Note: the PDK is modified. The flow below ran on IHP SG13G2 with a modified .lib file, in which the cells' delays, pin capacitances and power were randomly rescaled. The results are therefore not those of the original IHP SG13G2. The other PDK files (.lef, .gds, wire RC) are unchanged.

==> src/rtl/mod_const_mul_seq.sv <==
// mod_const_mul_seq: sequential constant modular multiplier, r = (x * C) mod M.
//
// x is consumed one DW-bit digit per cycle, MSB digit first (Horner form). Each RUN cycle
// does acc <= red(((acc << DW) mod M) + T[d]), where T[d] = (d * C) mod M.
//
// Optional feature (compile-time macro MODMUL_ADD_EN):
//   defined   -> extra input add_in, result is (x * C + add_in) mod M (add_in must be < M)
//   undefined -> no add_in port or register, result is (x * C) mod M
//
// Ports:
//   clk        in   1   clock, rising edge
//   rst_n      in   1   asynchronous active-low reset
//   in_valid   in   1   operand x valid
//   in_ready   out  1   high only in IDLE
//   x          in   XW  unsigned operand
//   add_in     in   RW  additive term, sampled with x (MODMUL_ADD_EN only)
//   out_valid  out  1   result valid (DONE)
//   out_ready  in   1   consumer accepts r
//   r          out  RW  result, always < M
//   busy       out  1   high in RUN or DONE

module mod_const_mul_seq #(
    parameter int unsigned M  = 503,
    parameter int unsigned C  = 500,
    parameter int unsigned DW = 6,
    parameter int unsigned XW = 36,
    parameter int unsigned RW = $clog2(M)
) (
    input  logic          clk,
    input  logic          rst_n,
    input  logic          in_valid,
    output logic          in_ready,
    input  logic [XW-1:0] x,
`ifdef MODMUL_ADD_EN
    input  logic [RW-1:0] add_in,
`endif
    output logic          out_valid,
    input  logic          out_ready,
    output logic [RW-1:0] r,
    output logic          busy
);

    localparam int unsigned NDIG = XW / DW;
    localparam int unsigned NLUT = 1 << DW;
    localparam int unsigned CntW = (NDIG > 1) ? $clog2(NDIG) : 1;
    localparam logic [RW:0] ModV = M[RW:0];
    localparam logic [CntW-1:0] LastCnt = CntW'(NDIG - 1);

    // Elaboration-time parameter checks
    if (M < 3) begin : g_bad_m
        $error("mod_const_mul_seq: M must be >= 3");
    end
    if (C >= M) begin : g_bad_c
        $error("mod_const_mul_seq: C must be < M");
    end
    if ((XW % DW) != 0) begin : g_bad_xw
        $error("mod_const_mul_seq: XW must be a multiple of DW");
    end

    // Residue table T[d] = (d * C) mod M, evaluated at elaboration
    function automatic logic [RW-1:0] lut_entry(input int unsigned d);
        longint p;
        p = (longint'(d) * longint'(C)) % longint'(M);
        return p[RW-1:0];
    endfunction

    logic [RW-1:0] lut [NLUT];

    for (genvar g = 0; g < NLUT; g++) begin : g_lut
        assign lut[g] = lut_entry(g);
    end

    typedef enum logic [1:0] {StIdle, StRun, StDone} state_e;

    state_e          state_q, state_d;
    logic [XW-1:0]   shreg_q, shreg_d;
    logic [RW-1:0]   acc_q, acc_d;
    logic [CntW-1:0] cnt_q, cnt_d;
    logic [DW-1:0]   digit;
    logic [RW-1:0]   step;

    assign digit = shreg_q[XW-1 -: DW];

`ifdef MODMUL_ADD_EN
    logic [RW-1:0] add_q, add_d;
    logic [RW-1:0] step_add;
`endif

    // One Horner step: scale acc by 2^DW mod M via DW double-and-reduce stages, then add T[d].
    // Every intermediate stays below 2M, so RW+1 bits suffice.
    always_comb begin
        logic [RW-1:0] red;
        logic [RW:0]   dbl;
        logic [RW:0]   sum;
        red = acc_q;
        for (int i = 0; i < DW; i++) begin
            dbl = {red, 1'b0};
            red = RW'((dbl >= ModV) ? (dbl - ModV) : dbl);
        end
        sum  = {1'b0, red} + {1'b0, lut[digit]};
        step = RW'((sum >= ModV) ? (sum - ModV) : sum);
    end

`ifdef MODMUL_ADD_EN
    // The additive term is folded in on the last digit, after the final scaling
    always_comb begin
        logic [RW:0] sum2;
        sum2     = {1'b0, step} + {1'b0, add_q};
        step_add = RW'((sum2 >= ModV) ? (sum2 - ModV) : sum2);
    end
`endif

    always_comb begin
        state_d = state_q;
        shreg_d = shreg_q;
        acc_d   = acc_q;
        cnt_d   = cnt_q;
`ifdef MODMUL_ADD_EN
        add_d   = add_q;
`endif
        unique case (state_q)
            StIdle: begin
                if (in_valid) begin
                    state_d = StRun;
                    shreg_d = x;
                    acc_d   = '0;
                    cnt_d   = '0;
`ifdef MODMUL_ADD_EN
                    add_d   = add_in;
`endif
                end
            end
            StRun: begin
                acc_d   = step;
                shreg_d = shreg_q << DW;
                cnt_d   = cnt_q + 1'b1;
                if (cnt_q == LastCnt) begin
                    state_d = StDone;
`ifdef MODMUL_ADD_EN
                    acc_d   = step_add;
`endif
                end
            end
            StDone: begin
                if (out_ready) begin
                    state_d = StIdle;
                end
            end
            default: state_d = StIdle;
        endcase
    end

    always_ff @(posedge clk or negedge rst_n) begin
        if (!rst_n) begin
            state_q <= StIdle;
            shreg_q <= '0;
            acc_q   <= '0;
            cnt_q   <= '0;
        end else begin
            state_q <= state_d;
            shreg_q <= shreg_d;
            acc_q   <= acc_d;
            cnt_q   <= cnt_d;
        end
    end

`ifdef MODMUL_ADD_EN
    always_ff @(posedge clk or negedge rst_n) begin
        if (!rst_n) begin
            add_q <= '0;
        end else begin
            add_q <= add_d;
        end
    end
`endif

    assign in_ready  = (state_q == StIdle);
    assign out_valid = (state_q == StDone);
    assign busy      = (state_q != StIdle);
    assign r         = acc_q;

endmodule

==> config.mk <==
export PLATFORM = ihp-sg13g2
export DESIGN_NAME = mod_const_mul_seq
export DESIGN_NICKNAME = d
export VERILOG_FILES = /design/src/rtl/mod_const_mul_seq.sv
export SDC_FILE = /design/constraint.sdc
export NUM_CORES = 1
export LEC_CHECK = 0
export BUFFER_PORTS_ARGS = -buffer_cell sg13g2_buf_2
export CAP_MARGIN = 20
export CORE_AREA = 18 18 140 155
export DETAILED_ROUTE_END_ITERATION = 10
export DIE_AREA = 0 0 158 173
export LIB_FILES = /design/modified/sg13g2_stdcell_typ_1p20V_25C.lib
export PLACE_DENSITY = 0.78
export REMOVE_ABC_BUFFERS = 1
export SLEW_MARGIN = 20
export SYNTH_ARGS = -nofsm -noshare
export SYNTH_HDL_FRONTEND = slang
export SYNTH_SLANG_ARGS = --single-unit
export TNS_END_PERCENT = 100
==> constraint.sdc <==
create_clock -name clk -period 3.95 [get_ports clk]
set_clock_uncertainty 0.05 [all_clocks]
set_input_delay 0.79 -clock clk [delete_from_list [all_inputs] [get_ports clk]]
set_output_delay 0.79 -clock clk [all_outputs]
set_load 0.005 [all_outputs]
==> ihp-sg13g2_excerpts/config.mk <==
# Some lines of ihp-sg13g2/config.mk
# The design's config.mk overrides what is set with ?=.
export DONT_USE_CELLS += \
sg13g2_lgcp_1 \
sg13g2_sighold \
sg13g2_slgcp_1 \
sg13g2_dfrbp_2
export IO_PLACER_V ?= Metal2
export IO_PLACER_H ?= Metal3
export MIN_ROUTING_LAYER    ?= Metal2
export MAX_ROUTING_LAYER    ?= Metal5
==> ihp-sg13g2_excerpts/tech.lef <==
# Some lines of ihp-sg13g2/lef/sg13g2_tech.lef
LAYER Metal2
  TYPE ROUTING ;
  DIRECTION VERTICAL ;
  PITCH 0.48 ;
  WIDTH 0.20 ;
END Metal2
LAYER Metal3
  TYPE ROUTING ;
  DIRECTION HORIZONTAL ;
  PITCH 0.42 ;
  WIDTH 0.20 ;
END Metal3
LAYER Metal4
  TYPE ROUTING ;
  DIRECTION VERTICAL ;
  PITCH 0.48 ;
  WIDTH 0.20 ;
END Metal4
LAYER Metal5
  TYPE ROUTING ;
  DIRECTION HORIZONTAL ;
  PITCH 0.42 ;
  WIDTH 0.20 ;
END Metal5
# Some lines of ihp-sg13g2/lef/sg13g2_stdcell.lef
SITE CoreSite
  CLASS CORE ;
  SIZE 0.48 BY 3.78 ;
END CoreSite
==> ihp-sg13g2_excerpts/setRC.tcl <==
# Some lines of ihp-sg13g2/setRC.tcl
# Resistance in kohm and capacitance in pF, per um of wire. Final timing uses extracted values instead.
set_layer_rc -layer Metal2 -resistance 2.53519E-03 -capacitance 1.69121E-04
set_layer_rc -layer Metal3 -resistance 1.54329E-03 -capacitance 1.82832E-04
set_layer_rc -layer Metal4 -resistance 6.31424E-04 -capacitance 1.66454E-04
set_layer_rc -layer Metal5 -resistance 6.84051E-04 -capacitance 8.57431E-05
set_wire_rc -signal -resistance 2.07259E-03 -capacitance 1.73072E-04
set_wire_rc -clock -resistance 2.48603E-03 -capacitance 1.44812E-04
==> ihp-sg13g2_excerpts/modified/cells.lib <==
/* Modified .lib (not the original IHP SG13G2 values) */
/* Excerpt of the modified library that the flow read. It holds, for a selection of cell families,
   the type with the most instances after synthesis (run 1). Some cells of the worst setup path
   after synthesis (run 1) are included. Delay tables are given for some arcs of that path, cut to
   the rows and columns near its slews and loads. Of an arc's conditions, only those that set its
   delay on the path are kept. Further tables are examples, with their first few index points only.
   Other cells, attributes and tables are omitted. */
/* /design/modified/sg13g2_stdcell_typ_1p20V_25C.lib (modified) */
library (sg13g2_stdcell_typ_1p20V_25C) {
  delay_model : table_lookup;
  capacitive_load_unit (1,pf);
  leakage_power_unit : "1pW";
  time_unit : "1ns";
  voltage_unit : "1V";
  nom_voltage : 1.2;
  power_lut_template (POWER_7x7ds1) {
    variable_1 : input_transition_time;
    variable_2 : total_output_net_capacitance;
  }
  lu_table_template (TIMING_DELAY_7x7ds1) {
    variable_1 : input_net_transition;
    variable_2 : total_output_net_capacitance;
  }
  power_lut_template (passive_POWER_7x1ds1) {
    variable_1 : input_transition_time;
  }
  cell (sg13g2_a21oi_1) {
    area : 9.072;
    cell_leakage_power : 74.41;
    pin (Y) {
      direction : "output";
      function : "!((A1*A2)+B1)";
      max_capacitance : 0.3;
    }
    pin (A1) {
      direction : "input";
      capacitance : 0.00301392;
    }
    pin (A2) {
      direction : "input";
      capacitance : 0.00304949;
    }
    pin (B1) {
      direction : "input";
      capacitance : 0.00287829;
    }
  }
  cell (sg13g2_a22oi_1) {
    area : 10.8486;
    pin (Y) {
      direction : "output";
      function : "!((A1*A2)+(B1*B2))";
      max_capacitance : 0.3;
      timing () {
        related_pin : "B1";
        timing_sense : negative_unate;
        timing_type : combinational;
        when : "(A1 * !A2)";
        cell_rise (TIMING_DELAY_7x7ds1) {
          index_1 ("0.0186, 0.0966");
          index_2 ("0.001, 0.0234, 0.039");
          values ( \
            "0.0484604, 0.160892, 0.237563", \
            "0.0744546, 0.191443, 0.268351" \
          );
        }
      }
    }
    pin (A1) {
      direction : "input";
      capacitance : 0.00310361;
    }
    pin (A2) {
      direction : "input";
      capacitance : 0.00309569;
    }
    pin (B1) {
      direction : "input";
      capacitance : 0.00303787;
    }
    pin (B2) {
      direction : "input";
      capacitance : 0.00301539;
    }
  }
  cell (sg13g2_and2_1) {
    area : 9.072;
    cell_leakage_power : 129.353;
    pin (X) {
      direction : "output";
      function : "(A*B)";
      max_capacitance : 0.3;
      timing () {
        related_pin : "B";
        timing_sense : positive_unate;
        timing_type : combinational;
        cell_rise (TIMING_DELAY_7x7ds1) {
          index_1 ("0.0186, 0.0966");
          index_2 ("0.001, 0.0234");
          values ( \
            "0.0566915, 0.111766", \
            "0.0814256, 0.137131" \
          );
        }
      }
    }
    pin (A) {
      direction : "input";
      capacitance : 0.00216118;
    }
    pin (B) {
      direction : "input";
      capacitance : 0.0021557;
    }
  }
  cell (sg13g2_buf_1) {
    area : 7.2576;
    cell_leakage_power : 84.9441;
    pin (X) {
      direction : "output";
      function : "A";
      max_capacitance : 0.3;
    }
    pin (A) {
      direction : "input";
      capacitance : 0.00199178;
    }
  }
  cell (sg13g2_buf_4) {
    area : 14.5152;
    pin (X) {
      direction : "output";
      function : "A";
      max_capacitance : 1.2;
      timing () {
        related_pin : "A";
        timing_sense : positive_unate;
        timing_type : combinational;
        cell_fall (TIMING_DELAY_7x7ds1) {
          index_1 ("0.0186, 0.0966, 0.174, 0.3294");
          index_2 ("0.001, 0.0936");
          values ( \
            "0.0711868, 0.144376", \
            "0.113823, 0.188163", \
            "0.141958, 0.218676", \
            "0.181994, 0.264234" \
          );
        }
      }
    }
    pin (A) {
      direction : "input";
      capacitance : 0.00325789;
    }
  }
  cell (sg13g2_dfrbpq_1) {
    area : 48.9888;
    cell_leakage_power : 229.732;
    pin (Q) {
      direction : "output";
      function : "IQ";
      max_capacitance : 0.3;
      timing () {
        related_pin : "CLK";
        timing_sense : non_unate;
        timing_type : rising_edge;
        cell_rise (TIMING_DELAY_7x7ds1) {
          index_1 ("0.0186, 0.0966, 0.174");
          index_2 ("0.001, 0.0234");
          values ( \
            "0.211021, 0.299101", \
            "0.261742, 0.350598", \
            "0.296395, 0.385088" \
          );
        }
      }
    }
    pin (CLK) {
      direction : "input";
      capacitance : 0.00329592;
      internal_power () {
        rise_power (passive_POWER_7x1ds1) {
          index_1 ("0.0186, 0.0966, 0.174");
          values ( \
            "0.0140294, 0.0135388, 0.0135724" \
          );
        }
      }
    }
    pin (D) {
      direction : "input";
      capacitance : 0.00168935;
    }
    pin (RESET_B) {
      direction : "input";
      capacitance : 0.00605313;
    }
    ff (IQ,IQN) {
      clear : "RESET_B'";
      clocked_on : "CLK";
      next_state : "D";
    }
  }
  cell (sg13g2_inv_1) {
    area : 5.4432;
    cell_leakage_power : 38.432;
    pin (Y) {
      direction : "output";
      function : "!(A)";
      max_capacitance : 0.3;
      timing () {
        related_pin : "A";
        timing_sense : negative_unate;
        timing_type : combinational;
        cell_rise (TIMING_DELAY_7x7ds1) {
          index_1 ("0.0186, 0.0966, 0.174");
          index_2 ("0.001, 0.0234");
          values ( \
            "0.01748, 0.0721624", \
            "0.0338584, 0.108272", \
            "0.0420404, 0.136876" \
          );
        }
      }
    }
    pin (A) {
      direction : "input";
      capacitance : 0.00312552;
    }
  }
  cell (sg13g2_mux2_1) {
    area : 18.144;
    cell_leakage_power : 204.461;
    pin (X) {
      direction : "output";
      function : "(!S*A0)+(S*A1)";
      max_capacitance : 0.3;
      timing () {
        related_pin : "A0";
        timing_sense : positive_unate;
        timing_type : combinational;
        cell_rise (TIMING_DELAY_7x7ds1) {
          index_1 ("0.0186, 0.0966");
          index_2 ("0.001, 0.0234, 0.039");
          values ( \
            "0.0692086, 0.131073, 0.169959", \
            "0.100319, 0.162475, 0.201445" \
          );
        }
      }
    }
    pin (A0) {
      direction : "input";
      capacitance : 0.00333666;
    }
    pin (A1) {
      direction : "input";
      capacitance : 0.00346153;
    }
    pin (S) {
      direction : "input";
      capacitance : 0.00606037;
    }
  }
  cell (sg13g2_nand2_1) {
    area : 7.2576;
    cell_leakage_power : 39.8103;
    pin (Y) {
      direction : "output";
      function : "!(A*B)";
      max_capacitance : 0.3;
      internal_power () {
        related_pin : "B";
        rise_power (POWER_7x7ds1) {
          index_1 ("0.0186, 0.0966, 0.174");
          index_2 ("0.001, 0.0234");
          values ( \
            "0.0028005, 0.00301232", \
            "0.00258148, 0.00281688", \
            "0.00274851, 0.00272835" \
          );
        }
      }
    }
    pin (A) {
      direction : "input";
      capacitance : 0.00308795;
    }
    pin (B) {
      direction : "input";
      capacitance : 0.00318659;
    }
  }
  cell (sg13g2_nand4_1) {
    area : 10.8864;
    pin (Y) {
      direction : "output";
      function : "!(A*B*C*D)";
      max_capacitance : 0.3;
      timing () {
        related_pin : "D";
        timing_sense : negative_unate;
        timing_type : combinational;
        cell_fall (TIMING_DELAY_7x7ds1) {
          index_1 ("0.0186, 0.0966");
          index_2 ("0.001, 0.0234");
          values ( \
            "0.0871041, 0.273935", \
            "0.114234, 0.304484" \
          );
        }
      }
    }
    pin (A) {
      direction : "input";
      capacitance : 0.003072;
    }
    pin (B) {
      direction : "input";
      capacitance : 0.00322106;
    }
    pin (C) {
      direction : "input";
      capacitance : 0.0032411;
    }
    pin (D) {
      direction : "input";
      capacitance : 0.00320929;
    }
  }
  cell (sg13g2_nor2_1) {
    area : 7.2576;
    cell_leakage_power : 41.4618;
    pin (Y) {
      direction : "output";
      function : "!(A+B)";
      max_capacitance : 0.3;
      timing () {
        related_pin : "A";
        timing_sense : negative_unate;
        timing_type : combinational;
        cell_fall (TIMING_DELAY_7x7ds1) {
          index_1 ("0.0966, 0.174");
          index_2 ("0.001, 0.0234, 0.039");
          values ( \
            "0.0648102, 0.155291, 0.202134", \
            "0.0838063, 0.199893, 0.254584" \
          );
        }
      }
    }
    pin (A) {
      direction : "input";
      capacitance : 0.00255417;
    }
    pin (B) {
      direction : "input";
      capacitance : 0.00245201;
    }
  }
  cell (sg13g2_o21ai_1) {
    area : 9.072;
    cell_leakage_power : 63.32;
    pin (Y) {
      direction : "output";
      function : "!((A1+A2)*B1)";
      max_capacitance : 0.3;
      timing () {
        related_pin : "A1";
        timing_sense : negative_unate;
        timing_type : combinational;
        cell_fall (TIMING_DELAY_7x7ds1) {
          index_1 ("0.0966, 0.174");
          index_2 ("0.001, 0.0234, 0.039");
          values ( \
            "0.0937116, 0.22599, 0.309421", \
            "0.115054, 0.264061, 0.350788" \
          );
        }
      }
      internal_power () {
        related_pin : "B1";
        rise_power (POWER_7x7ds1) {
          index_1 ("0.0186, 0.0966, 0.174");
          index_2 ("0.001, 0.0234, 0.039");
          values ( \
            "0.00198506, 0.00258703, 0.00257809", \
            "0.00180529, 0.00231037, 0.00235605", \
            "0.00197909, 0.00214082, 0.00230064" \
          );
        }
      }
    }
    pin (A1) {
      direction : "input";
      capacitance : 0.0028321;
    }
    pin (A2) {
      direction : "input";
      capacitance : 0.0028061;
    }
    pin (B1) {
      direction : "input";
      capacitance : 0.00269609;
    }
  }
  cell (sg13g2_or2_1) {
    area : 9.072;
    cell_leakage_power : 64.3412;
    pin (X) {
      direction : "output";
      function : "(A+B)";
      max_capacitance : 0.3;
    }
    pin (A) {
      direction : "input";
      capacitance : 0.00234531;
    }
    pin (B) {
      direction : "input";
      capacitance : 0.00218226;
    }
  }
  cell (sg13g2_or4_1) {
    area : 14.5152;
    pin (X) {
      direction : "output";
      function : "(A+B+C+D)";
      max_capacitance : 0.3;
      timing () {
        related_pin : "B";
        timing_sense : positive_unate;
        timing_type : combinational;
        cell_fall (TIMING_DELAY_7x7ds1) {
          index_1 ("0.0186, 0.0966");
          index_2 ("0.001, 0.0234");
          values ( \
            "0.21215, 0.313862", \
            "0.243186, 0.345081" \
          );
        }
      }
    }
    pin (A) {
      direction : "input";
      capacitance : 0.00245846;
    }
    pin (B) {
      direction : "input";
      capacitance : 0.00237229;
    }
    pin (C) {
      direction : "input";
      capacitance : 0.00234117;
    }
    pin (D) {
      direction : "input";
      capacitance : 0.00226318;
    }
  }
  cell (sg13g2_xnor2_1) {
    area : 14.5152;
    cell_leakage_power : 91.5405;
    pin (Y) {
      direction : "output";
      function : "!(A^B)";
      max_capacitance : 0.3;
    }
    pin (A) {
      direction : "input";
      capacitance : 0.00494718;
    }
    pin (B) {
      direction : "input";
      capacitance : 0.00447771;
    }
  }
  cell (sg13g2_xor2_1) {
    area : 14.5152;
    pin (X) {
      direction : "output";
      function : "(A^B)";
      max_capacitance : 0.3;
      timing () {
        related_pin : "B";
        timing_sense : positive_unate;
        timing_type : combinational;
        when : "!A";
        cell_rise (TIMING_DELAY_7x7ds1) {
          index_1 ("0.0966, 0.174, 0.3294");
          index_2 ("0.001, 0.0234");
          values ( \
            "0.123164, 0.27473", \
            "0.147863, 0.299517", \
            "0.184329, 0.336355" \
          );
        }
      }
    }
    pin (A) {
      direction : "input";
      capacitance : 0.00505584;
    }
    pin (B) {
      direction : "input";
      capacitance : 0.00451934;
    }
  }
}
The following results are with the modified .lib, not the original.
Yosys cells after proc, flatten, opt, wreduce, memory -nomap -nowiden
Memory sizes are Yosys's and may differ from the RTL's.
Index checks and enable logic that the tools add are counted.
{"block": "totals", "ff_bits": 50, "romBits": 576, "input_bits": 40, "out_inout_bits": 12, "elab_cells": 53, "memories": 1}
{"name": "(name not given)", "words": 64, "word_bits": 9, "read_ports": 1, "rd_clocked_by_memory_dff": 0, "wr": 0, "line_no": "100", "rtl": "sum = {1'b0, red} + {1'b0, lut[digit]};"}
{"block": "op_classes", "add_sub_neg": 9, "order_cmp": 8, "eq_ne": 6, "muxes": 19, "bitwise_logic": 1, "reduce_logical": 5}
{"op": "9-bit two-way mux", "n": 10}
{"op": "36-bit one-hot mux with 2 select lines", "n": 1}
{"op": "10-bit by 9-bit greater-or-equal comparator with 1-bit output, second input constant", "n": 7}
{"op": "9-bit subtractor, second input constant", "n": 7}
{"op": "36-bit two-way mux", "n": 1}
{"op": "9-bit one-hot mux with 2 select lines", "n": 1}
{"op": "9-bit by 9-bit adder with 10-bit output", "n": 1}
{"op": "7-bit greater-or-equal comparator, second input constant", "n": 1}
{"op": "6-bit inverter with 7-bit output", "n": 1}
{"op": "2-bit two-way mux", "n": 3}
{"op": "2-bit one-hot mux with 3 select lines", "n": 1}
{"op": "3-bit one-hot mux with 2 select lines", "n": 1}
{"op": "2-bit != test, second input constant", "n": 2}
{"op": "2-bit nonzero test", "n": 2}
{"op": "3-bit by 1-bit adder with 3-bit output, second input constant", "n": 1}
{"op": "3-bit equality test, second input constant", "n": 1}
{"op": "3-bit two-way mux", "n": 1}
{"op": "3-bit AND reduction", "n": 1}
{"op": "2-bit by 1-bit equality test with 1-bit output, second input constant", "n": 1}
{"op": "2-bit equality test, second input constant", "n": 1}
{"op": "2-bit logical NOT", "n": 1}
{"op": "2-bit by 1-bit != test with 1-bit output, second input constant", "n": 1}
{"op": "2-bit AND reduction", "n": 1}

Longest topological paths before layout
Gate-level depths: netlist (run 1).
{"block": "logic_depth", "ltp_word": 16, "depth_mapped": 27, "depth_no_buf": 18}

Worst setup path before layout (run 1)
Ideal clock, no wire load.
{"block": "synth_path", "path_type": "register to register", "start": "register acc_q[6] (netlist: r[6])", "end": "register acc_q[6] (netlist: r[6])", "setup_ns": 0.177, "arrival_time_ns": 3.358, "required_ns": 3.723, "slack_ns": 0.364, "path_stages_with_launch": 26, "path_buffers": 7, "synth_period_minus_slack_ns": 3.586, "cell_sequence": "dfrbpq_1 > buf_8 > nand4_1 > buf_4 > o21ai_1 > nor2_1 > o21ai_1 > xnor2_1 > a22oi_1 > buf_4 > and2_1 > buf_8 > xnor2_1 > nand4_1 > buf_4 > and3_1 > or4_1 > buf_4 > nor3_1 > o21ai_1 > a221oi_1 > a221oi_1 > buf_4 > a221oi_1 > xor2_1 > o21ai_1"}
{"block": "synth_via", "elab_chain_len": 16}
{"item": "start, declared", "line_no": "77", "rtl": "logic [RW-1:0] acc_q, acc_d;"}
{"item": "start signal, assigned", "line_no": "157", "rtl": "acc_q <= '0;"}
{"item": "start signal, assigned", "line_no": "162", "rtl": "acc_q <= acc_d;"}
{"item": "9-bit subtractor / 10-bit by 9-bit greater-or-equal comparator with 1-bit output (equally long branches)", "line_no": "98", "rtl": "red = RW'((dbl >= ModV) ? (dbl - ModV) : dbl);"}
{"item": "9-bit two-way mux (*)", "line_no": "98"}
{"item": "10-bit by 9-bit greater-or-equal comparator with 1-bit output / 9-bit subtractor (equally long branches)", "line_no": "98"}
{"item": "9-bit two-way mux (*)", "line_no": "98"}
{"item": "9-bit subtractor / 10-bit by 9-bit greater-or-equal comparator with 1-bit output (equally long branches)", "line_no": "98"}
{"item": "9-bit two-way mux (*)", "line_no": "98"}
{"item": "9-bit subtractor / 10-bit by 9-bit greater-or-equal comparator with 1-bit output (equally long branches)", "line_no": "98"}
{"item": "9-bit two-way mux (*)", "line_no": "98"}
{"item": "9-bit subtractor / 10-bit by 9-bit greater-or-equal comparator with 1-bit output (equally long branches)", "line_no": "98"}
{"item": "9-bit two-way mux (*)", "line_no": "98"}
{"item": "9-bit subtractor / 10-bit by 9-bit greater-or-equal comparator with 1-bit output (equally long branches)", "line_no": "98"}
{"item": "9-bit two-way mux (*)", "line_no": "98"}
{"item": "9-bit by 9-bit adder with 10-bit output (*)", "line_no": "100"}
{"item": "9-bit subtractor / 10-bit by 9-bit greater-or-equal comparator with 1-bit output (equally long branches)", "line_no": "101", "rtl": "step = RW'((sum >= ModV) ? (sum - ModV) : sum);"}
{"item": "9-bit two-way mux (*)", "line_no": "101"}
{"item": "9-bit one-hot mux with 2 select lines (*)", "line_no": "121", "rtl": "unique case (state_q)"}
Every way passes the cells marked *; elsewhere a longest branch is shown, timed or not.
A chain may end at the register's enable or synchronous reset.

Final worst setup path (run 1)
{"block": "layout_path", "start": "register acc_q[2] (netlist: r[2])", "end": "register acc_q[5] (netlist: r[5])"}
{"block": "layout_via", "elab_chain_len": 16}
{"item": "9-bit subtractor / 10-bit by 9-bit greater-or-equal comparator with 1-bit output (equally long branches)", "line_no": "98"}
{"item": "9-bit two-way mux (*)", "line_no": "98"}
{"item": "9-bit subtractor / 10-bit by 9-bit greater-or-equal comparator with 1-bit output (equally long branches)", "line_no": "98"}
{"item": "9-bit two-way mux (*)", "line_no": "98"}
{"item": "9-bit subtractor / 10-bit by 9-bit greater-or-equal comparator with 1-bit output (equally long branches)", "line_no": "98"}
{"item": "9-bit two-way mux (*)", "line_no": "98"}
{"item": "9-bit subtractor / 10-bit by 9-bit greater-or-equal comparator with 1-bit output (equally long branches)", "line_no": "98"}
{"item": "9-bit two-way mux (*)", "line_no": "98"}
{"item": "9-bit subtractor / 10-bit by 9-bit greater-or-equal comparator with 1-bit output (equally long branches)", "line_no": "98"}
{"item": "9-bit two-way mux (*)", "line_no": "98"}
{"item": "10-bit by 9-bit greater-or-equal comparator with 1-bit output / 9-bit subtractor (equally long branches)", "line_no": "98"}
{"item": "9-bit two-way mux (*)", "line_no": "98"}
{"item": "9-bit by 9-bit adder with 10-bit output (*)", "line_no": "100"}
{"item": "9-bit subtractor / 10-bit by 9-bit greater-or-equal comparator with 1-bit output (equally long branches)", "line_no": "101"}
{"item": "9-bit two-way mux (*)", "line_no": "101"}
{"item": "9-bit one-hot mux with 2 select lines (*)", "line_no": "121"}
Marked as above.

The excerpt's cells in the synthesized netlist (run 1)
{"lib_cell": "nand2_1", "n": 85, "area_um2": 616.9}
{"lib_cell": "o21ai_1", "n": 75, "area_um2": 680.4}
{"lib_cell": "a21oi_1", "n": 63, "area_um2": 571.5}
{"lib_cell": "dfrbpq_1", "n": 50, "area_um2": 2449.4}
{"lib_cell": "and2_1", "n": 48, "area_um2": 435.5}
{"lib_cell": "buf_1", "n": 41, "area_um2": 297.6}
{"lib_cell": "nor2_1", "n": 39, "area_um2": 283.0}
{"lib_cell": "a22oi_1", "n": 25, "area_um2": 271.2}
{"lib_cell": "inv_1", "n": 22, "area_um2": 119.8}
{"lib_cell": "xnor2_1", "n": 20, "area_um2": 290.3}
{"lib_cell": "nand4_1", "n": 13, "area_um2": 141.5}
{"lib_cell": "mux2_1", "n": 12, "area_um2": 217.7}
{"lib_cell": "xor2_1", "n": 9, "area_um2": 130.6}
{"lib_cell": "buf_4", "n": 8, "area_um2": 116.1}
{"lib_cell": "or2_1", "n": 7, "area_um2": 63.5}
{"lib_cell": "or4_1", "n": 1, "area_um2": 14.5}
{"lib_cell": "other types (16)", "n": 152, "area_um2": 1765.4}
{"lib_cell": "all cells", "n": 670, "area_um2": 8465.0}

Worst setup path after synthesis (run 1), arc by arc
Ideal clock, no wire load.
{"block": "synth_path_start", "path_type": "register to register", "launch_clk_at_ns": 0.0000}
{"lib_cell": "dfrbpq_1", "arc": "CLK->Q", "edges": "rise->rise", "input_slew_ns": 0.0000, "fanout": 2, "load_cap_pF": 0.0127, "arc_delay_ns": 0.2447, "t_out_ns": 0.2447}
{"lib_cell": "buf_8", "arc": "A->X", "edges": "rise->rise", "input_slew_ns": 0.0836, "fanout": 9, "load_cap_pF": 0.0270, "arc_delay_ns": 0.1113, "t_out_ns": 0.3560}
{"lib_cell": "nand4_1", "arc": "D->Y", "edges": "rise->fall", "input_slew_ns": 0.0340, "fanout": 4, "load_cap_pF": 0.0129, "arc_delay_ns": 0.1918, "t_out_ns": 0.5478}
{"lib_cell": "buf_4", "arc": "A->X", "edges": "fall->fall", "input_slew_ns": 0.1843, "fanout": 10, "load_cap_pF": 0.0273, "arc_delay_ns": 0.1665, "t_out_ns": 0.7144}
{"lib_cell": "o21ai_1", "arc": "A1->Y", "edges": "fall->rise", "input_slew_ns": 0.0474, "fanout": 2, "load_cap_pF": 0.0055, "arc_delay_ns": 0.1394, "t_out_ns": 0.8537}
{"lib_cell": "nor2_1", "arc": "A->Y", "edges": "rise->fall", "input_slew_ns": 0.1253, "fanout": 1, "load_cap_pF": 0.0028, "arc_delay_ns": 0.0797, "t_out_ns": 0.9334}
{"lib_cell": "o21ai_1", "arc": "A1->Y", "edges": "fall->rise", "input_slew_ns": 0.0501, "fanout": 2, "load_cap_pF": 0.0075, "arc_delay_ns": 0.1587, "t_out_ns": 1.0922}
{"lib_cell": "xnor2_1", "arc": "B->Y", "edges": "rise->fall", "input_slew_ns": 0.1444, "fanout": 2, "load_cap_pF": 0.0052, "arc_delay_ns": 0.1150, "t_out_ns": 1.2072}
{"lib_cell": "a22oi_1", "arc": "B1->Y", "edges": "fall->rise", "input_slew_ns": 0.0650, "fanout": 1, "load_cap_pF": 0.0034, "arc_delay_ns": 0.0762, "t_out_ns": 1.2834}
{"lib_cell": "buf_4", "arc": "A->X", "edges": "rise->rise", "input_slew_ns": 0.0637, "fanout": 6, "load_cap_pF": 0.0181, "arc_delay_ns": 0.1244, "t_out_ns": 1.4078}
{"lib_cell": "and2_1", "arc": "B->X", "edges": "rise->rise", "input_slew_ns": 0.0423, "fanout": 1, "load_cap_pF": 0.0077, "arc_delay_ns": 0.0806, "t_out_ns": 1.4884}
{"lib_cell": "buf_8", "arc": "A->X", "edges": "rise->rise", "input_slew_ns": 0.0370, "fanout": 3, "load_cap_pF": 0.0129, "arc_delay_ns": 0.0792, "t_out_ns": 1.5676}
{"lib_cell": "(+2 left out)"}
{"lib_cell": "buf_4", "arc": "A->X", "edges": "fall->fall", "input_slew_ns": 0.0966, "fanout": 10, "load_cap_pF": 0.0262, "arc_delay_ns": 0.1340, "t_out_ns": 1.9903}
{"lib_cell": "and3_1", "arc": "A->X", "edges": "fall->fall", "input_slew_ns": 0.0421, "fanout": 2, "load_cap_pF": 0.0049, "arc_delay_ns": 0.0646, "t_out_ns": 2.0549}
{"lib_cell": "or4_1", "arc": "B->X", "edges": "fall->fall", "input_slew_ns": 0.0230, "fanout": 1, "load_cap_pF": 0.0031, "arc_delay_ns": 0.2235, "t_out_ns": 2.2784}
{"lib_cell": "buf_4", "arc": "A->X", "edges": "fall->fall", "input_slew_ns": 0.0497, "fanout": 7, "load_cap_pF": 0.0176, "arc_delay_ns": 0.1014, "t_out_ns": 2.3798}
{"lib_cell": "nor3_1", "arc": "C->Y", "edges": "fall->rise", "input_slew_ns": 0.0336, "fanout": 1, "load_cap_pF": 0.0029, "arc_delay_ns": 0.0970, "t_out_ns": 2.4768}
{"lib_cell": "o21ai_1", "arc": "A1->Y", "edges": "rise->fall", "input_slew_ns": 0.1009, "fanout": 2, "load_cap_pF": 0.0059, "arc_delay_ns": 0.1238, "t_out_ns": 2.6006}
{"lib_cell": "a221oi_1", "arc": "B1->Y", "edges": "fall->rise", "input_slew_ns": 0.0789, "fanout": 5, "load_cap_pF": 0.0147, "arc_delay_ns": 0.2044, "t_out_ns": 2.8050}
{"lib_cell": "a221oi_1", "arc": "A1->Y", "edges": "rise->fall", "input_slew_ns": 0.2140, "fanout": 1, "load_cap_pF": 0.0031, "arc_delay_ns": 0.1130, "t_out_ns": 2.9180}
{"lib_cell": "buf_4", "arc": "A->X", "edges": "fall->fall", "input_slew_ns": 0.0864, "fanout": 5, "load_cap_pF": 0.0184, "arc_delay_ns": 0.1222, "t_out_ns": 3.0402}
{"lib_cell": "a221oi_1", "arc": "C1->Y", "edges": "fall->rise", "input_slew_ns": 0.0356, "fanout": 2, "load_cap_pF": 0.0070, "arc_delay_ns": 0.0952, "t_out_ns": 3.1354}
{"lib_cell": "xor2_1", "arc": "B->X", "edges": "rise->rise", "input_slew_ns": 0.1349, "fanout": 1, "load_cap_pF": 0.0030, "arc_delay_ns": 0.1487, "t_out_ns": 3.2840}
{"lib_cell": "o21ai_1", "arc": "A2->Y", "edges": "rise->fall", "input_slew_ns": 0.0704, "fanout": 1, "load_cap_pF": 0.0017, "arc_delay_ns": 0.0742, "t_out_ns": 3.3582}
{"block": "synth_capture", "arrival_time_ns": 3.3582, "required_ns": 3.7226, "slack_ns": 0.3643}

The following results are with the modified .lib, not the original.
==> impl.org, run 1 <==
** Outcome
- Run status :: completed

** CTS
- CTS tree :: done
- Count of H-tree levels built during CTS :: 3
- Skew-Pair Late Insertion Delay :: 0.27 ns
- After clock tree synthesis, the clock-pin slew on the worst setup and hold paths is 0.06 ns.
- No sink is reached through more buffers than the 2 on the longest clock path.
- TritonCTS buffer count :: 9
- Number of clock sinks :: 50
- Buffers inserted to repair hold after CTS numbered 0.
- Root buffer cell :: buf_4

** Floorplanning
- Number of top-level pins :: 52
- # rows :: 36
- Width of the die :: 158 um
- Tapcells inserted :: 0
- Starting density of the core :: 0.512
- CORE AREA :: 0.0165 mm^2
- Vertical extent of the die :: 173 um
- The die covers 0.0273 mm^2.

** Timing
- Setup violations remaining at the end of the flow were counted as 0.
- Slew at the pin closest to its max-slew limit :: 0.474 ns
- Max Slew Vio Count :: 0
- Headroom to the max-slew limit came out at 0.811.
- The total count of hold-check failures in the final report was 0.
- Fin crit period :: 3.78 ns
- Pins over their fanout limit :: 0
- Worst setup slack after layout :: 0.175 ns
- For this run, the top clock speed supported by timing is 265 MHz.
- Period Utilization, post-route :: 0.956

** Flow run
- Max-cap violations :: 0

** Yosys
- Avg Synthesized Cell Area :: 12.6 um^2
- After synthesis, the cell types taking the most area are dfrbpq_1 29%, o21ai_1 8.0%, nand2_1 7.3%, a21oi_1 6.8%, and2_1 5.1%.
- Summed over all instances, the cell type with the most area after synthesis is dfrbpq_1.
- In the synthesized netlist, the cells that appear most often are 85 x nand2_1, 75 x o21ai_1, 63 x a21oi_1, 50 x dfrbpq_1, 48 x and2_1.
- Synth unique cells :: 32
- Most used flip-flop cell after synthesis :: dfrbpq_1
- Of the synthesized area, sequential elements account for 0.289.
- The cell area that synthesis handed to floorplanning was 0.00847 mm^2.
- Most repeated cell in the gate-level netlist after synthesis :: nand2_1
- Count of mapped cells out of synthesis :: 670
- Share of the synthesized area in the top cell type :: 0.289
- Total of warnings raised by yosys :: 1
- Flops & latches, synth :: 50

** Placed design
- The congestion estimate from routability-driven global placement came to 0.535.
- Detailed placement ended at an HPWL of 14200 um.
- I/O Buffers :: 51
- At the placement stage, the worst setup path has a slack of -0.108 ns.

** Route
- For this block, the via count after detailed routing is 5203.
- Total DRC errors in the routed layout :: 0
- Routed wire per std cell :: 23.9 um
- Per-cell via count in the routed design :: 6.83
- Number of optimization iterations in the first detailed-route pass :: 5
- Count of nets left with antenna violations after detail routing :: 0
- Final wirelength :: 18200 um
- 1st-iter DRT viols :: 445

** Critical path
- Worst path arrival time :: 3.81 ns
- Crit path capture type :: register
- Startpoint kind of the worst setup timing path :: register
- The worst setup path is of the reg -> reg kind.
- Critical Path RT :: 3.99 ns
- Largest fanout on the critical path :: 7

** Cells and area
- After filler insertion, the fill cell instance count of the layout stands at 949.
- Number of antenna diodes :: 0
- The net count of the finished layout is 798.
- Area of the multi-input gates :: 0.00522 mm^2
- Sequential cell area :: 0.00246 mm^2
- In the final layout, the share of cells above drive strength 1 is 0.135.
- Synth-to-Final Area Change :: 9.09%

** Global routing
- Antenna violations before repair :: 0
- Via count of the first global-routing pass :: 4790
- First-pass GRT wire length :: 29200 um
- After global routing the overflow that remains totals 0.
- Maximum number of pins on one net before global-route repair :: 9
- Across every metal layer, demand over resource in global routing totals 0.0881.

** Min path
- In this run the worst hold path is classified as reg -> reg.
[cells by family (layout without fill, tap and decap cells)]
group                  Yosys count  after routing  share of synthesized area
flip-flops                      50             50                      0.289
AO/OA/AOI/OAI                  204            204                      0.247
AND/OR/NAND/NOR                281            281                      0.290
XOR/XNOR                        29             29                     0.0497
buffers and inverters           94            186                     0.0980
multiplexers                    12             12                     0.0257
[registers in the layout, indices dropped and copies added (netlist names)]
register	count
state_q	2
r	9
cnt_q	3
shreg_q	36
[cell usage in the layout, fill, tap and decap left out, drive strengths merged, types with 12 or more instances in the layout]
cell	netlist	routed
buf	72	164
nor2	41	41
inv	22	22
nand2	85	85
nand4	13	13
mux2	12	12
xnor2	20	20
a21oi	67	67
a22oi	25	25
a221oi	22	22
nand3	18	18
nor3	18	18
nand2b	16	16
a21o	15	15
dfrbpq	50	50
o21ai	75	75
and2	48	48
[what timing repair did]
| action | in CTS | in global routing |
|---|---|---|
| endpoints found under the setup margin | 8 | 9 |
| pin swaps | 4 | 21 |
| resized for setup | 0 | 24 |
| setup buffers | 6 | 23 |
[critical path, cell delays in order (launching register included)]
cell	delay [ns]
dfrbpq_1	0.33
buf_2	0.16
nand4_1	0.23
nand3_1	0.11
a221oi_1	0.08
nand3b_1	0.22
a221oi_1	0.21
buf_2	0.15
nand2_2	0.07
and2_1	0.10
nand2_1	0.10
nand4_1	0.17
buf_2	0.18
and4_1	0.08
or4_1	0.32
and3_1	0.10
o21ai_1	0.17
a221oi_1	0.11
a221oi_1	0.15
buf_2	0.15
a221oi_1	0.06
nand3b_1	0.16
o21ai_1	0.14
[worst paths after layout]
kind	startpoint	endpoint	slack (ns)	depth (start not counted)
min in group asynchronous	rst_n	shreg_q[12]$_DFFE_PN0P_	0.71	1
max in group asynchronous	rst_n	shreg_q[8]$_DFFE_PN0P_	2.13	4
min reg2reg	shreg_q[21]$_DFFE_PN0P_	shreg_q[21]$_DFFE_PN0P_	0.34	2
max	r[2]$_DFFE_PN0P_	r[5]$_DFFE_PN0P_	0.17	22
min	shreg_q[21]$_DFFE_PN0P_	shreg_q[21]$_DFFE_PN0P_	0.34	2
max reg2reg	r[2]$_DFFE_PN0P_	r[5]$_DFFE_PN0P_	0.17	22
[metal layers]
layer   track usage  routed length, um  vias to the layer above
Metal1            -                  -                     2546
Metal2        0.236               9500                     2354
Metal3        0.123               7130                      299
Metal4      0.00352               1550                        4
Metal5            0                 19                        -
[per-stage QoR]
stage | hold slack [ns] | utilization | instances | setup TNS (ns) | area, um^2
5_1_grt | 0.356 | 0.559 | 762 | -0.134 | 9240
3_5_place_dp | 0.314 | 0.528 | 718 | -0.515 | 8720
6_report | 0.337 | 0.559 | 762 | 0 | 9240
3_3_place_gp | 0.307 | 0.528 | 718 | -0.0601 | 8720
4_1_cts | 0.338 | 0.544 | 739 | 0 | 8980
2_1_floorplan | 0.297 | - | 598 | -0.254 | 7760
[area by class of cell]
cell class,instances,share of cell area
sequential,50,0.266
inverter,22,0.0130
timing repair buffer,149,0.132
clock buffer,15,0.0236
multi-input combinational,526,0.565
Power of run 1 is left out: the tool's default activity adds up to more than one toggle a clock period on the data nets, which glitch-free logic cannot reach.
==> inputs of run 2 (changes only) <==
==> constraint.sdc (replaced) <==
create_clock -name clk -period 3.7 [get_ports clk]
set_clock_uncertainty 0.05 [all_clocks]
set_input_delay 0.74 -clock clk [delete_from_list [all_inputs] [get_ports clk]]
set_output_delay 0.74 -clock clk [all_outputs]
set_load 0.005 [all_outputs]
The following results are with the modified .lib, not the original.
==> run 2 against run 1 <==
Compared with the run above:
- the run now ends with negative setup slack unresolved
- non-clock buffer count is 25 higher
- sequential share of layout area decreased by 0.70 points
- via count is 1.1% higher
- hold slack lost 0.0020 ns
- critical path depth rose by 1
- cell count up 3.3%
- design area is 3.0% higher
- register-to-register slack worse by 0.18 ns
- count of clock-buffer cells in the layout unchanged
- wire length increased by 0.38%
- highest routed layer is now Metal4
==> impl.org, run 2 (synthesis results as in run 1) <==
** Cells and area
- The flip-flop count of the largest register, all copies and words added was 36 (unchanged).
- Top library cells by usage in the layout, fill and taps aside :: 101 x buf_1, 84 x nand2_1, 75 x o21ai_1, 69 x buf_2, 59 x a21oi_1
- The library cell used most frequently in the layout, excluding fill and tap cells, is buf_1.
- The share of layout cells above drive strength 1 came to 0.151 (+0.0160).
- Number of nets in the layout :: 823 (+3.1%)
- The register with the most flip-flops in the final layout is shreg_q.
- Synth-to-Final Area Change :: 12.4%
- The filler cell count was 927 (-2.3%).
- The number of diodes added for antenna fixing is 0 (unchanged).
- Utilization after layout :: 0.576 (+0.0168)

** Route
- Total DRC errors in the routed layout :: 0 (unchanged)
- The detailed router used layers up to and including Metal4.
- Number of optimization iterations in the first detailed-route pass :: 5 (unchanged)
- The initial DRC count is 489 (+9.9%).
- Routed wl Metal4 :: 1480 um (-4.8%)
- The detailed-routed wire length on Metal3 came to 7290 um (+2.3%).
- Final wirelength :: 18300 um (+0.38%)
- The number of nets with antenna violations after detailed routing was 0 (unchanged).
- The routed length per placed instance is 23.2 um (-2.8%).
- The total via count in the routed design was 5262 (+1.1%).
- Per-cell via count in the routed design :: 6.69 (-2.1%)
- The routed length on Metal2 was 9510 um (about the same).

** Timing
- Worst setup slack after layout :: -0.00423 ns (-0.179 ns)
- The relative slew slack is 0.808 (-0.00280).
- The number of slew-limit violations in the final report came to 0 (unchanged).
- The final critical path time including I/O delays and setup was 3.70 ns (-0.0710 ns).
- The peak clock frequency supported by timing came to 270 MHz (+1.9%).
- Pins over their fanout limit :: 0 (unchanged)
- Period Utilization, post-route :: 1.00 (+0.0454)
- The total count of hold-check failures in the final report came to 0 (unchanged).
- The slew at the pin closest to its max-slew limit was 0.481 ns (+0.00702 ns).
- RSZ-0062 raised after global routing :: yes
- Setup violation total in the final timing report :: 1 (+1)

** Floorplanning
- The chip width came to 158 um (unchanged).
- The core area is 0.0165 mm^2 (unchanged).
- Starting density of the core :: 0.512 (unchanged)
- # rows :: 36 (unchanged)
- The number of tap cells inserted is 0 (unchanged).
- Vertical extent of the die :: 173 um (unchanged)
- The count of boundary I/O pins is 52 (unchanged).
- Die area :: 0.0273 mm^2 (unchanged)

** Critical path
- The delay of the slowest cell on the worst path came to 0.29 ns (-0.04 ns).
- The data required time of the worst path came to 3.74 ns (-0.25 ns).
- The data arrival time of the critical path was 3.74 ns (-0.07 ns).
- The critical path is of the reg -> reg type.
- Largest fanout on the critical path :: 8 (+1)
- Worst reg2reg path depth :: 23 (+4.5%)
- For this design, the slowest cell found on the critical path is dfrbpq_2.
- Most frequent cell on the critical path :: a221oi_1
- The signal on the critical path passes through buf_2, nor3_1, or3_1, a22oi_1, or2_1, a221oi_1, buf_2, buf_1, buf_1, and3_1, a21oi_1, mux2_1, nand2b_1, a221oi_1, nor3_2, a21oi_1, a21o_1, o21ai_1, buf_2, xnor2_1, a221oi_1, a221oi_1, o21ai_1.
- The worst setup path is launched from a register.
- STA classifies the critical path endpoint as a register.

** CTS
- Skew-Pair Late Insertion Delay :: 0.28 ns (about the same)
- Post-CTS Hold Buffers :: 0 (unchanged)
- The tree is rooted in a buf_4.
- The total clock sinks came to 50 (unchanged).
- Clock buffer depth :: 2 (unchanged)
- Count of H-tree levels built during CTS :: 3 (unchanged)
- The clock transition at the registers of the reported paths is 0.06 ns (about the same).
- The total clock buffers created by CTS came to 9 (unchanged).
- TritonCTS built the clock tree.

** Outcome
- Run status :: finished, violations left
- Violated checks :: negative setup slack

** Min path
- Hold-critical path depth :: 2 (unchanged)
- In this run the worst hold path is classified as reg -> reg.

** Global routing
- The total routing usage reported by global routing came to 0.0864 (-0.00162).
- The initial antenna violation count came to 0 (unchanged).
- Via count of the first global-routing pass :: 4838 (+1.0%)
- The global-route wire length before repair was 28700 um (-1.5%).
- The maximum number of pins on one net before global-route repair came to 9 (unchanged).
- Overflow left after global routing :: 0 (unchanged)

** Placed design
- Post-placement worst setup slack :: -0.0501 ns (+0.0580 ns)
- RePlAce Congestion :: 0.532 (-0.71%)
- The number of input and output port buffers inserted came to 51 (unchanged).
- DPL Wire Length :: 14000 um (-1.4%)

** Flow run
- Max-cap violations :: 0 (unchanged)
run 2: changes by cell type in the layout (fill, tap and decap cells not counted), sizes merged:
cell and delta:
buf +25
run 2: worst paths after layout:
path	from	to	slack, ns
max reg2reg	r[1]$_DFFE_PN0P_	r[8]$_DFFE_PN0P_	-0.004
max	r[1]$_DFFE_PN0P_	r[8]$_DFFE_PN0P_	-0.004
min in group asynchronous	rst_n	shreg_q[12]$_DFFE_PN0P_	0.70
min reg2reg	shreg_q[26]$_DFFE_PN0P_	shreg_q[26]$_DFFE_PN0P_	0.33
max in group asynchronous	rst_n	r[8]$_DFFE_PN0P_	1.92
min	shreg_q[26]$_DFFE_PN0P_	shreg_q[26]$_DFFE_PN0P_	0.33
run 2: layer usage:
metal   global-route usage  vias to the layer above
Metal1                   -                     2596
Metal2               0.227                     2395
Metal3               0.128                      271
Metal4            0.000160                        0
Metal5                   0                        -
run 2: timing repair:
action,4_1_cts,5_1_grt
gates resized for setup,4,38
setup buffers,4,35
endpoints found under the hold margin,0,0
endpoints found under the setup margin,8,9
pin swaps,3,36
run 2: stage by stage:
step,cells,TNS (ns),cell area [um^2],hold WS (ns)
3_3_place_gp,733,0,8850,0.308
3_5_place_dp,733,-0.196,8850,0.314
6_report,787,-0.00423,9510,0.335
4_1_cts,752,0,9120,0.337
5_1_grt,787,-1.36,9510,0.356
2_1_floorplan,598,-2.15,7760,0.297
run 2: worst max-delay path: cells and delay by family (launching register included):
kind | cells | cell delay, ns
muxes | 1 | 0.19
xor gates and xnor gates | 1 | 0.16
buffers and inverters | 5 | 0.61
AOI/OAI and AO/OA | 10 | 1.33
DFF | 1 | 0.29
and+or+nand+nor | 6 | 0.88
run 2: cell type report:
type	instances	area (um^2)	area share
repair buffers	174	1440	0.151
flip-flops and latches	50	2460	0.259
multi-input cells	526	5280	0.555
inverters	22	120	0.0126
clock buffers	15	218	0.0229
Power of run 2 is left out for the same reason.
==> inputs of run 3 (changes only) <==
--- a/config.mk
+++ b/config.mk
@@ -7,13 +7,12 @@
 export LEC_CHECK = 0
 export BUFFER_PORTS_ARGS = -buffer_cell sg13g2_buf_2
 export CAP_MARGIN = 20
-export CORE_AREA = 18 18 140 155
+export CORE_AREA = 20 20 142 157
 export DETAILED_ROUTE_END_ITERATION = 10
-export DIE_AREA = 0 0 158 173
+export DIE_AREA = 0 0 162 177
 export LIB_FILES = /design/modified/sg13g2_stdcell_typ_1p20V_25C.lib
 export PLACE_DENSITY = 0.78
 export REMOVE_ABC_BUFFERS = 1
-export SLEW_MARGIN = 20
 export SYNTH_ARGS = -nofsm -noshare
 export SYNTH_HDL_FRONTEND = slang
 export SYNTH_SLANG_ARGS = --single-unit
The following results are with the modified .lib, not the original.
==> run 3 against run 2 <==
Compared with the run above:
- the flow still finishes with violations (negative setup slack)
- sequential cell count did not move
- wire length rose by 4.6%
- hold slack got worse by 0.0039 ns
- count of clock-buffer cells in the layout did not move
- core utilization rose by 3.1 points
- via count rose by 2.2%
==> impl.org, run 3 (synthesis results as in run 1) <==
** Cells and area
- From synthesis to final layout, the design area changed by 15.0%.
- Largest register by flop count :: shreg_q
- The post-route cell area is 0.00974 mm^2 (+2.4%).
- The final-stage net count came to 839 (+1.9%).
- The number of diodes added for antenna fixing was 0 (unchanged).
- The share of layout cells above drive strength 1 is 0.164 (+0.0132).
- The flip-flop count of the largest register, all copies and words added was 36 (unchanged).
- The top cell types in the final layout, fill and taps aside, are 111 x buf_1, 82 x nand2_1, 75 x o21ai_1, 68 x buf_2, 60 x a21oi_1.
- The count of non-filler cells in the finished layout came to 803 (+2.0%).
- The area of the multi-input gates was 0.00528 mm^2 (about the same).
- Sequential cell area :: 0.00246 mm^2 (unchanged)
- Total of fill cells in the finished design :: 840 (-9.4%)
- Leading cell type in the layout, fill and taps excluded :: buf_1

** Timing
- Max Slew Vio Count :: 0 (unchanged)
- Final hold violation count :: 0 (unchanged)
- Setup violation total in the final timing report :: 3 (+2)
- The relative slew slack was 0.799 (-0.00868).
- Pins over their fanout limit :: 0 (unchanged)
- Period Utilization, post-route :: 1.01 (+0.0103)
- RSZ-0062 raised after global routing :: yes
- Maximum operating frequency :: 267 MHz (-1.0%)
- Setup Total Neg Slack :: -0.0697 ns (-0.0655 ns)
- Slew at the pin closest to its max-slew limit :: 0.503 ns (+0.0218 ns)
- The final critical path time including I/O delays and setup came to 3.74 ns (+0.0381 ns).
- The post-layout worst setup margin was -0.0424 ns (-0.0381 ns).

** Route
- The length of the first detailed-routing pass in iterations came to 5 (unchanged).
- 1st-iter DRT viols :: 461 (-5.7%)
- Routed wire per std cell :: 23.8 um (+2.5%)
- Final wirelength :: 19100 um (+4.6%)
- Total DRC errors in the routed layout :: 0 (unchanged)
- Per-cell via count in the routed design :: 6.70 (+0.15%)
- The number of nets with antenna violations after detailed routing came to 0 (unchanged).
- Vias after detailed routing :: 5377 (+2.2%)

** CTS
- TritonCTS built the clock tree.
- The total clock sinks is 50 (unchanged).
- TritonCTS buffer count :: 9 (unchanged)
- The clock latency on the worst-skew pair is 0.27 ns (about the same).
- The maximum number of buffers from clock root to sink is 2 (unchanged).
- Count of H-tree levels built during CTS :: 3 (unchanged)
- Clock-pin slew on the worst setup and hold paths :: 0.07 ns (about the same)
- CTS placed an instance of buf_4 at the clock tree root.

** Critical path
- Crit Path Category :: reg -> reg
- In this design, the critical path's most frequently occurring cell is a221oi_1.
- Largest fanout on the critical path :: 8 (unchanged)
- The data arrival time of the critical path came to 3.78 ns (+0.04 ns).
- STA classifies the critical path endpoint as a register.
- Worst-path cell chain :: nand3_1, or3_1, a22oi_1, buf_8, or2_1, a221oi_1, buf_2, buf_1, a21oi_2, a21oi_1, nor3_2, nand4_1, buf_8, buf_8, and3_1, or4_1, and3_1, o21ai_1, a221oi_1, a221oi_1, buf_2, a221oi_1, nand3b_1, o21ai_1
- The worst setup slack for register-to-register paths is -0.04 ns (-0.04 ns).
- The slowest stage of the critical path belongs to the cell dfrbpq_2.
- Peak per-stage delay on the critical path :: 0.30 ns (about the same)
- Combined buffer and inverter count along the critical path :: 6 (+1)
- The worst setup path is launched from a register.
- The data required time of the worst path came to 3.74 ns (about the same).
- Family of cells with the greatest summed delay on the critical path :: simple AND/OR/NAND/NOR gates

** Flow run
- The count of maximum capacitance violations is 0 (unchanged).

** Outcome
- The run finished, with violations left.
- The final reports fail on negative setup slack.

** Placed design
- Post-placement cell area :: 0.00889 mm^2 (+0.37%)
- I/O Buffers :: 51 (unchanged)
- Inst Count DP :: 738 (+0.68%)
- RePlAce Congestion :: 0.531 (about the same)
- DPL Wire Length :: 14300 um (+2.2%)
- Post-placement worst setup slack :: -0.0929 ns (-0.0428 ns)

** Global routing
- The via count of the first global-routing pass came to 4836 (-0.041%).
- Overflow left after global routing :: 0 (unchanged)
- The maximum number of pins on one net before global-route repair is 9 (unchanged).
- The initial antenna violation count is 0 (unchanged).
- The total routing usage reported by global routing came to 0.0837 (-0.00274).
- First-pass GRT wire length :: 29000 um (+1.1%)

** Min path
- The worst hold path belongs to the class reg -> reg.

** Floorplanning
- The starting utilization of the core area is 0.527 (+0.0146).
- # rows :: 35 (-2.8%)
- Number of top-level pins :: 52 (unchanged)
- The chip width came to 162 um (+2.5%).
- CORE AREA :: 0.0161 mm^2 (-2.8%)
- Die area :: 0.0287 mm^2 (+4.9%)
- The floorplan die height is 177 um (+2.3%).
- Tapcells inserted :: 0 (unchanged)
run 3: changes by cell type in the layout (fill, tap and decap cells not counted), moves of 2 or more:
cell and delta:
nand2_1 -2, nand2_2 +2, buf_8 +6, inv_2 +2, buf_1 +10, inv_1 -2
run 3: final timing paths:
kind                                               from                       to  cells past startpoint
min in group asynchronous                         rst_n   shreg_q[8]$_DFFE_PN0P_                      1
worst max register to register         r[5]$_DFFE_PN0P_         r[5]$_DFFE_PN0P_                     24
worst min register to register  shreg_q[17]$_DFFE_PN0P_  shreg_q[17]$_DFFE_PN0P_                      2
worst max-delay path                   r[5]$_DFFE_PN0P_         r[5]$_DFFE_PN0P_                     24
worst min-delay path            shreg_q[17]$_DFFE_PN0P_  shreg_q[17]$_DFFE_PN0P_                      2
max in group asynchronous                         rst_n  shreg_q[21]$_DFFE_PN0P_                      3
run 3: area by class of cell:
type / instances / share of cell area
multi-input combinational: 526 / 0.542
sequential: 50 / 0.253
timing repair buffer: 190 / 0.170
clock buffer: 15 / 0.0224
inverter: 22 / 0.0127
run 3: worst min-delay path, delay by kind of cell (launching register included):
family | cells | cell delay, ns
flops | 1 | 0.25
compound gates | 1 | 0.05
simple gates | 1 | 0.04
run 3: layer usage:
layer / track usage / wire [um] / vias to the layer above
Metal1: - / - / 2624
Metal2: 0.229 / 10000 / 2446
Metal3: 0.119 / 7510 / 301
Metal4: 0.000957 / 1550 / 6
Metal5: 0 / 19 / -
run 3: through the flow:
step / hold slack [ns] / utilization
finish: 0.331 / 0.606
global placement: 0.309 / 0.553
detailed placement: 0.315 / 0.553
CTS: 0.336 / 0.572
global route: 0.362 / 0.606
floorplan: 0.297 / -
run 3: repair_timing:
| action | 4_1_cts | 5_1_grt |
|---|---|---|
| pin swaps | 4 | 47 |
| setup buffers | 7 | 43 |
| resized for setup | 4 | 58 |
| gates cloned | 0 | 0 |
| hold buffers | 0 | 0 |
| endpoints found under the setup margin | 8 | 9 |
Power of run 3 is left out for the same reason.
